$ cat src/rtl/full_adder_4bit.sv
// full_adder_4bit
//   Registered ripple-carry adder: {proC,sum} = add + aug + preC.
//   A chain of full-adder cells forms the combinational sum. The result is
//   captured in output registers, so latency is one cycle and a new result
//   is accepted every cycle. preC and proC let several blocks be cascaded
//   into a wider adder.
//
//   Ports
//     clk    in   1      rising-edge clock
//     rst_n  in   1      asynchronous active-low reset; clears sum and proC
//     proC   out  1      registered carry-out of the MSB cell
//     sum    out  WIDTH  registered sum
//     add    in   WIDTH  addend, unsigned
//     aug    in   WIDTH  augend, unsigned
//     preC   in   1      carry-in to the LSB cell

// One bit of the adder. The carry uses the generate/propagate form, so the
// propagate term p is shared between the sum and the carry.
module fa_cell (
  input  logic a,
  input  logic b,
  input  logic ci,
  output logic s,
  output logic co
);
  logic p;
  assign p  = a ^ b;
  assign s  = p ^ ci;
  assign co = (a & b) | (ci & p);
endmodule

module full_adder_4bit #(
  parameter int WIDTH = 4
) (
  input  logic             clk,
  input  logic             rst_n,
  output logic             proC,
  output logic [WIDTH-1:0] sum,
  input  logic [WIDTH-1:0] add,
  input  logic [WIDTH-1:0] aug,
  input  logic             preC
);

  // c[i] is the carry into cell i. c[WIDTH] is the carry out of the block.
  logic [WIDTH:0]   c;
  logic [WIDTH-1:0] s;

  assign c[0] = preC;

  // The carry ripples explicitly through one cell per bit.
  for (genvar gi = 0; gi < WIDTH; gi++) begin : g_cell
    fa_cell u_fa (
      .a  (add[gi]),
      .b  (aug[gi]),
      .ci (c[gi]),
      .s  (s[gi]),
      .co (c[gi+1])
    );
  end

  // The outputs come only from registers, so ripple glitches in the chain
  // never reach sum or proC.
  always_ff @(posedge clk or negedge rst_n) begin
    if (!rst_n) begin
      sum  <= '0;
      proC <= 1'b0;
    end else begin
      sum  <= s;
      proC <= c[WIDTH];
    end
  end

endmodule

$ cat config.mk
export PLATFORM = asap7
export DESIGN_NAME = full_adder_4bit
export DESIGN_NICKNAME = d
export VERILOG_FILES = /design/src/rtl/full_adder_4bit.sv
export SDC_FILE = /design/constraint.sdc
export NUM_CORES = 1
export LEC_CHECK = 0
export ABC_AREA = 1
export BUFFER_PORTS_ARGS = -buffer_cell BUFx3_ASAP7_75t_R
export CORE_AREA = 1 1 5.1 5.3
export CORNER = WC
export DETAILED_ROUTE_END_ITERATION = 7
export DIE_AREA = 0 0 6.1 6.3
export MAX_ROUTING_LAYER = M5
export PLACE_DENSITY = 0.55
export SYNTH_ARGS = -nofsm -noshare
export SYNTH_HDL_FRONTEND = slang
export SYNTH_SLANG_ARGS = --single-unit
$ cat constraint.sdc
# times in ps, capacitances in fF
create_clock -name clk -period 1220 [get_ports clk]
set_clock_uncertainty 20 [all_clocks]
set_input_delay 305 -clock clk [delete_from_list [all_inputs] [get_ports clk]]
set_output_delay 305 -clock clk [all_outputs]
set_load 3 [all_outputs]
==> results.md, run 1 <==
- Seq/Total Area, Yosys: 51.2%
- Synthesized cell area: about 3.7 um2
- Max cap viols: 0
- Critical path destination: sum[3]$_DFF_PN0_
- Transition time of the tightest slew-check pin: 99.0 ps
- Starting Density: 22.6%
- Io pins: 16
- Filler cell count: 89
- Critical-path maximum fanout: 1
- Worst VDD drop: 0.430 mV
- Top cell type's share of synthesized area: 51.2%
- Setup ws final: approximately 580 ps
- FF+latch count, synth: 5
- Synth-to-layout area growth: 71.7%
- Clk pin slew, worst setup/hold paths: 17 ps
- Synthesis Warnings: 1
- Max transition margin: between 60% and 70%
- Num CTS Buffers: 3
- Drt wl/cell: 0.592 um
- CTS Buffer Depth: 2
- M3 wire length: 14 um
- Final Cell Area: 6.36 um2
- RSZ-0062 raised after global routing: no
- Worst path max stage delay: roughly 90 ps
- Yosys cell types: 4
- Setup bufs post-CTS: 0
- Max Freq: 1.57 GHz
- Post-synth top area cell: DFFASRHQNx1
- Cell Rows: 15
- Util after Layout: 38.8%
- WL final: 45 um
- Setup Crit Path Kind: in -> reg
- Total GRT Usage: 2.69%
- Final setup viols: 0
- Pre-CTS WS: 525 ps
- Syn Inst Count: 23
- Startpoint Class: input pin
- Hpwl dp: 47.3 um
- Post-CTS Resized: 0
- GP Congestion: around 0.53
- Clk root buf: BUFx2
- P_leak: 54.2 nW
- Via/cell ratio: 2.58
- Fin Setup TNS: 0 ps
- Fraction of layout cells with a size suffix above 1: 69.6%
- Hold slack: 223 ps
- Vias in the first global route: approximately 220
- Status: complete, no violations
- CP Cell Sequence: BUFx3 > FAx1 > INVx3 > FAx1 > INVx3 > FAx1 > INVx3 > FAx1 > INVx3
- Via count: 196
- Placement Cell Area: 6.07 um2
- Fin cells: 76
- Final Net Count: 62
- Inst Count DP: 72
- Pwr/cell area: 2050 mW/mm2
- CP required: 1218 ps
- Hold Buf Count CTS: 0
- Power Total: roughly 0.013 mW
- CP arrival: 633 ps
- Horiz. Die Dim: 6.10 um
- Hold Path Class: in -> async
- Largest net degree at the start of global routing: 6
- Number of port buffers: 15
- Die Y-Extent: 6.30 um
- DR iter-0 viols: 4
- Routed wl M4: 11 um
- Syn Area/Cell: 0.161 um2
- # diodes: 0
- Final worst-path cycle share: roughly 52%
- Synth area leaders: DFFASRHQNx1 51%, INVx3 26%, FAx1 22%
- Pins over their slew limit: 0
- Critical path capture point type: register
- Worst setup path start: aug[0]
- CTS sink count: 5
- First-pass GRT wire length: roughly 85 um
- Post-route DRC: 0
- Critical path's slowest cell: FAx1
- Die footprint: slightly below 40 um2
- Core footprint: 16.4 um2
- CTS tree: built
- Fin. Hold Viols: 0
- Drt pass-1 iters: 3
- Final ANT Viol Nets: 0
- H-tree depth: 1
- Grt total ovfl: 0
- Minimum clock period: 635 ps
- Wl on M2: approximately 14 um
-- critical path, delay by kind of cell --
| kind | cells | cell delay (ps) |
|---|---|---|
| adder cells (fa/ha/maj) | 4 | 227 |
| buffers and inverters | 5 | 101 |
-- cell families (layout without fill, tap and decap cells) --
group | after synthesis | count (layout) | synth area share, %
flops | 5 | 5 | 51.2
other cells | 1 | 5 | 1.18
fa+ha+maj | 4 | 4 | 22.0
buf+inv | 13 | 32 | 25.6
-- sequential cells by signal (all words and copies together), names as in the netlist --
signal and cells:
proC 1, sum 4
-- metal layers --
layer / up-vias / share of wire (%) / track usage [%]
M1: 87 / - / -
M2: 84 / 31 / 3.53
M3: 19 / 31 / 2.20
M4: 6 / 24 / 1.83
M5: 0 / 11 / 3.26
M6: 0 / 0 / -
M7: - / 0 / -
-- cells in the mapped netlist, drive strengths merged --
cell	instances
FA	4
DFFASRHQN	5
INV	13
TIEHI	1
-- report_power, final --
| group | switching (mW) | internal [mW] | leakage, nW |
|---|---|---|---|
| sequential | 0.000437 | 0.00412 | 12.5 |
| combinational | 0.00225 | 0.00222 | 37.9 |
| clock | 0.00139 | 0.00255 | 3.77 |
| total | 0.00408 | 0.00889 | 54.2 |
-- placed cells by master, fill, tap and decap left out, drive strengths merged --
master     synthesis  routed
FA                 4       4
BUF                0      19
INV               13      13
DFFASRHQN          5       5
TIEHI              1       5
-- worst min path at each step --
stage          start               end  cells after the start
3_3_place_gp   rst_n  sum[1]$_DFF_PN0_                      1
4_1_cts        rst_n    proC$_DFF_PN0_                      1
5_1_grt        rst_n  sum[1]$_DFF_PN0_                      1
2_1_floorplan  rst_n    proC$_DFF_PN0_                      0
3_5_place_dp   rst_n  sum[1]$_DFF_PN0_                      1
6_report       rst_n    proC$_DFF_PN0_                      1
-- layout make-up --
class	count	area (um2)	area share, %
repair buffers	15	1.31	20.6
well taps	30	0.875	13.8
tie cells	5	0.219	3.44
multi-input cells	4	0.816	12.8
inverters	13	0.948	14.9
flip-flops and latches	5	1.90	29.8
clock buffers	4	0.292	4.59
(Power assumes the default switching activity.)
==> run 2, diff against run 1 <==
Clock period 1220 ps to 620 ps, I/O delays scaled along.
==> results.md, run 2 (synthesis results as in run 1) <==
- Status: complete, no violations
- Minimum clock period: 487 ps
- # diodes: 0 (unchanged)
- Worst path top cell family by delay: adder cells
- Transition time of the tightest slew-check pin: 98.0 ps (-1.02 ps)
- Largest register FFs: 4 (unchanged)
- Hold Buf Count CTS: 0 (unchanged)
- Largest net degree at the start of global routing: 6 (unchanged)
- RSZ-0062 raised after global routing: no
- Via count: 197 (+0.51%)
- Fin cells: 76 (unchanged)
- Post-CTS Resized: 0 (unchanged)
- Buf+Inv Stages, Crit Path: 5 (unchanged)
- Die Y-Extent: 6.30 um (unchanged)
- M3 wire length: 14 um (unchanged)
- Starting Density: 22.6% (unchanged)
- Startpoint Class: input pin
- CP required: 618 ps (-600 ps)
- Final ANT Viol Nets: 0 (unchanged)
- Critical path capture point type: register
- Pwr/cell area: 4030 mW/mm2 (+97%)
- Worst path max stage delay: 91 ps (about the same)
- Commonest non-fill, non-tap cell in the layout: BUFx3
- Cell Rows: 15 (unchanged)
- Post-route DRC: 0 (unchanged)
- Synth-to-layout area growth: 71.7% (unchanged)
- First-pass GRT wire length: 83 um (-2.4%)
- P_leak: 54.2 nW (unchanged)
- Pins over their slew limit: 0 (unchanged)
- Setup bufs post-CTS: 0 (unchanged)
- Max Freq: roughly 2.1 GHz
- Setup Crit Path Kind: in -> reg
- Grt total ovfl: 0 (unchanged)
- Fin Setup TNS: 0 ps (unchanged)
- H-tree depth: 1 (unchanged)
- Clk root buf: BUFx2
- Num CTS Buffers: 3 (unchanged)
- Clk pin slew, worst setup/hold paths: 17 ps (about the same)
- Commonest non-fill, non-tap cells in the layout: 15 x BUFx3, 13 x INVx3, 5 x DFFASRHQNx1, 5 x TIEHIx1
- GP Congestion: 0.532 (-0.21%)
- Hold slack: 73.1 ps (-150 ps)
- Hpwl dp: 47.3 um (unchanged)
- P_sw: 0.00806 mW (+97%)
- Via/cell ratio: 2.59 (+0.51%)
- P_int: 0.0175 mW (+97%)
- CTS Buffer Depth: 2 (unchanged)
- Critical-path maximum fanout: 1 (unchanged)
- WL final: 46 um (+2.2%)
- Share of power burned in the clock network: 30.4% (about the same)
- Fraction of layout cells with a size suffix above 1: 69.6% (unchanged)
- DR iter-0 viols: 8 (+4)
- Final worst-path cycle share: 78.5%
- Top sig layer: M5
- Sequential power share: 35.1% (about the same)
- Top reg by flops: sum
- CTS sink count: 5 (unchanged)
- Max transition margin: 69.4% (+0.32 points)
- Drt wl/cell: 0.605 um (+2.2%)
- Routed wl M4: 10 um (-9.1%)
- Max cap viols: 0 (unchanged)
- Net Sw Frac: 31.5% (+0.14 points)
- Io pins: 16 (unchanged)
- Final setup viols: 0 (unchanged)
- Wl on M2: 17 um (+21%)
- CP Cell Sequence: BUFx3 > FAx1 > INVx3 > FAx1 > INVx3 > FAx1 > INVx3 > FAx1 > INVx3
- CP arrival: 485 ps (-149 ps)
- Number of port buffers: 15 (unchanged)
- Die footprint: 38.4 um2 (unchanged)
- Fin. Hold Viols: 0 (unchanged)
- Inst Count DP: 72 (unchanged)
- Vias in the first global route: 243 (+12%)
- Setup ws final: 133 ps (-451 ps)
- Drt pass-1 iters: 2 (-1)
- Horiz. Die Dim: 6.10 um (unchanged)
- Hold Path Class: in -> async
- Pre-CTS WS: 76.4 ps (-449 ps)
- Core footprint: 16.4 um2 (unchanged)
- Final Net Count: 62 (unchanged)
- Largest registers: sum: 4 flops, proC: 1 flops
- Util after Layout: 38.8% (unchanged)
- Critical path's slowest cell: FAx1
- CTS tree: built
- Worst VDD drop: 0.815 mV (+89%)
- Total GRT Usage: 2.56% (-0.12 points)
- Gate power share: 34.5% (about the same)
## run 2: cell counts in the layout (fill, tap and decap cells not counted)
Identical to the previous run, type by type.
## run 2: power by group through the flow
stage,registers [mW],logic (mW),clock network (mW)
6_report,0.00898,0.00884,0.00778
5_1_grt,0.00901,0.00930,0.00830
4_1_cts,0.00899,0.00894,0.00790
3_5_place_dp,0.00910,0.00894,0
3_3_place_gp,0.00909,0.00893,0
2_1_floorplan,0.00908,0.00525,0
## run 2: final timing paths
path	start	endpoint	slack, ps	depth (start not counted)
worst max-delay path	aug[0]	sum[3]$_DFF_PN0_	133	9
worst min-delay path	rst_n	sum[2]$_DFF_PN0_	73	1
max in group asynchronous	rst_n	sum[1]$_DFF_PN0_	492	1
min in group clk	preC	sum[0]$_DFF_PN0_	132	3
## run 2: metal layers
layer	global-route usage, %	vias up
M2	3.75	92
M7	-	-
M1	-	87
M3	1.95	16
M5	3.37	0
M4	1.26	2
M6	-	0
## run 2: area by class of cell
type / instances / area (um2)
Fill cell: 93 / 10.0
Sequential cell: 5 / 1.90
Timing Repair Buffer: 15 / 1.31
Inverter: 13 / 0.948
Tap cell: 30 / 0.875
Multi-Input combinational cell: 4 / 0.816
Clock buffer: 4 / 0.292
Tie cell: 5 / 0.219
## run 2: stage by stage
step | power [mW] | instance area [um2]
global placement | 0.0180 | 6.07
finish | 0.0256 | 6.36
floorplan | 0.0143 | 3.88
detailed placement | 0.0180 | 6.07
global route | 0.0266 | 6.36
CTS | 0.0258 | 6.36
==> run 3, diff against run 2 <==
Clock period 620 ps to 490 ps, I/O delays scaled along.
==> results.md, run 3 (synthesis results as in run 1) <==
- Top reg by flops: sum
- Commonest non-fill, non-tap cells in the layout: 15 x BUFx3, 13 x INVx3, 5 x DFFASRHQNx1, 5 x TIEHIx1
- Wl on M2: 13 um (-24%)
- Fin. Hold Viols: 0 (unchanged)
- Core footprint: 16.4 um2 (unchanged)
- WL final: 47 um (+2.2%)
- Die footprint: 38.4 um2 (unchanged)
- CTS sink count: 5 (unchanged)
- Hold Buf Count CTS: 0 (unchanged)
- GP Congestion: 0.538 (+1.0%)
- Setup bufs post-CTS: 0 (unchanged)
- Net Sw Frac: 31.7% (+0.21 points)
- Setup Crit Path Kind: in -> reg
- Filler cell count: 94 (+1.1%)
- Worst VDD drop: 1.03 mV (+26%)
- Cell Rows: 15 (unchanged)
- Vias in the first global route: 224 (-7.8%)
- Final Net Count: 62 (unchanged)
- Post-CTS Resized: 0 (unchanged)
- Num CTS Buffers: 3 (unchanged)
- Pins over their slew limit: 0 (unchanged)
- Critical path capture point type: register
- Hold slack: 39.7 ps (-33.4 ps)
- Minimum clock period: 454 ps
- Clk pin slew, worst setup/hold paths: 17 ps (about the same)
- Io pins: 16 (unchanged)
- P_sw: 0.0103 mW (+28%)
- Number of port buffers: 15 (unchanged)
- CTS Buffer Depth: 2 (unchanged)
- Final setup viols: 0 (unchanged)
- RSZ-0062 raised after global routing: no
- Via count: 201 (+2.0%)
- Gate power share: 34.5% (about the same)
- Total GRT Usage: 2.39% (-0.18 points)
- Max transition margin: 68.5% (-0.87 points)
- Max Freq: ~2.2 GHz
- Transition time of the tightest slew-check pin: 101 ps (+2.78 ps)
- Power Total: 0.0325 mW (+27%)
- Max cap viols: 0 (unchanged)
- Grt total ovfl: 0 (unchanged)
- Final Cell Area: 6.36 um2 (unchanged)
- Status: complete, no violations
- Pwr/cell area: 5110 mW/mm2 (+27%)
- Final worst-path cycle share: between 90 and 100%
- First-pass GRT wire length: 76 um (-8.4%)
- Starting Density: 22.6% (unchanged)
- Final ANT Viol Nets: 0 (unchanged)
- Sequential power share: 35.0% (about the same)
- Clk root buf: BUFx2
- Drt wl/cell: 0.618 um (+2.2%)
- Post-route DRC: 0 (unchanged)
- Largest register FFs: 4 (unchanged)
- Critical-path maximum fanout: 1 (unchanged)
- Placement Cell Area: 6.07 um2 (unchanged)
- # diodes: 0 (unchanged)
- DR iter-0 viols: 4 (-4)
- CP arrival: 452 ps (-32 ps)
- Largest net degree at the start of global routing: 6 (unchanged)
- CP required: 488 ps (-130 ps)
- P_leak: 54.2 nW (unchanged)
- Drt pass-1 iters: 2 (unchanged)
- Hold Path Class: in -> async
- Hpwl dp: 47.7 um (+0.85%)
- P_int: 0.0221 mW (+27%)
- Share of power burned in the clock network: 30.6% (+0.2 points)
- Commonest non-fill, non-tap cell in the layout: BUFx3
- Die Y-Extent: 6.30 um (unchanged)
- Synth-to-layout area growth: 71.7% (unchanged)
- Routed wl M4: 12 um (+20%)
- CTS tree: built
- Via/cell ratio: 2.64 (+2.0%)
- M3 wire length: 15 um (+7.1%)
- Startpoint Class: input pin
- Horiz. Die Dim: 6.10 um (unchanged)
- H-tree depth: 1 (unchanged)
- Fraction of layout cells with a size suffix above 1: 69.6% (unchanged)
- Largest registers: sum: 4 flops, proC: 1 flops
[run 3: cell counts in the layout (fill, tap and decap cells not counted)]
No cell type changed its count.
[run 3: worst max-delay path, cell delays in order]
cell   delay [ps]
BUFx3          24
FAx1           46
INVx3          20
FAx1           46
INVx3          20
FAx1           45
INVx3          20
FAx1           90
INVx3          18
[run 3: through the flow]
| step | setup TNS, ps | utilization (%) | worst slack [ps] | std cells |
|---|---|---|---|---|
| after floorplan | 0 | - | 17.2 | 27 |
| after global placement | -22.3 | 37.0 | -22.3 | 72 |
| after detailed placement | -23.6 | 37.0 | -23.6 | 72 |
| after CTS | 0 | 38.8 | 32.8 | 76 |
| after global routing | 0 | 38.8 | 20.4 | 76 |
| final | 0 | 38.8 | 35.7 | 76 |
[run 3: worst paths after layout]
path                       slack, ps  startpoint               end  depth (start not counted)
max in group asynchronous        395       rst_n    proC$_DFF_PN0_                          1
hold / removal                    40       rst_n  sum[0]$_DFF_PN0_                          1
min in group clk                  99      add[1]  sum[1]$_DFF_PN0_                          3
setup / recovery                  36      aug[0]  sum[3]$_DFF_PN0_                          9
[run 3: power groups by stage]
| stage | clock [mW] | combinational [mW] | sequential, mW |
|---|---|---|---|
| 6_report | 0.00993 | 0.0112 | 0.0114 |
| 5_1_grt | 0.0105 | 0.0118 | 0.0114 |
| 4_1_cts | 0.0102 | 0.0113 | 0.0114 |
| 3_5_place_dp | 0 | 0.0113 | 0.0115 |
| 3_3_place_gp | 0 | 0.0113 | 0.0115 |
| 2_1_floorplan | 0 | 0.00664 | 0.0115 |
[run 3: metal layers]
metal / vias to the layer above / share of wire, % / global-route usage [%]
M7: - / 0 / -
M6: 0 / 0 / -
M5: 0 / 11 / 3.05
M4: 5 / 26 / 1.49
M3: 21 / 32 / 2.03
M2: 88 / 28 / 3.01
M1: 87 / - / -
[run 3: layout make-up]
type                    instances  area, um2  share of cell area [%]
inverters                      13      0.948                    14.9
repair buffers                 15       1.31                    20.6
tie cells                       5      0.219                    3.44
well taps                      30      0.875                    13.8
clock buffers                   4      0.292                    4.59
flip-flops and latches          5       1.90                    29.8
multi-input cells               4      0.816                    12.8
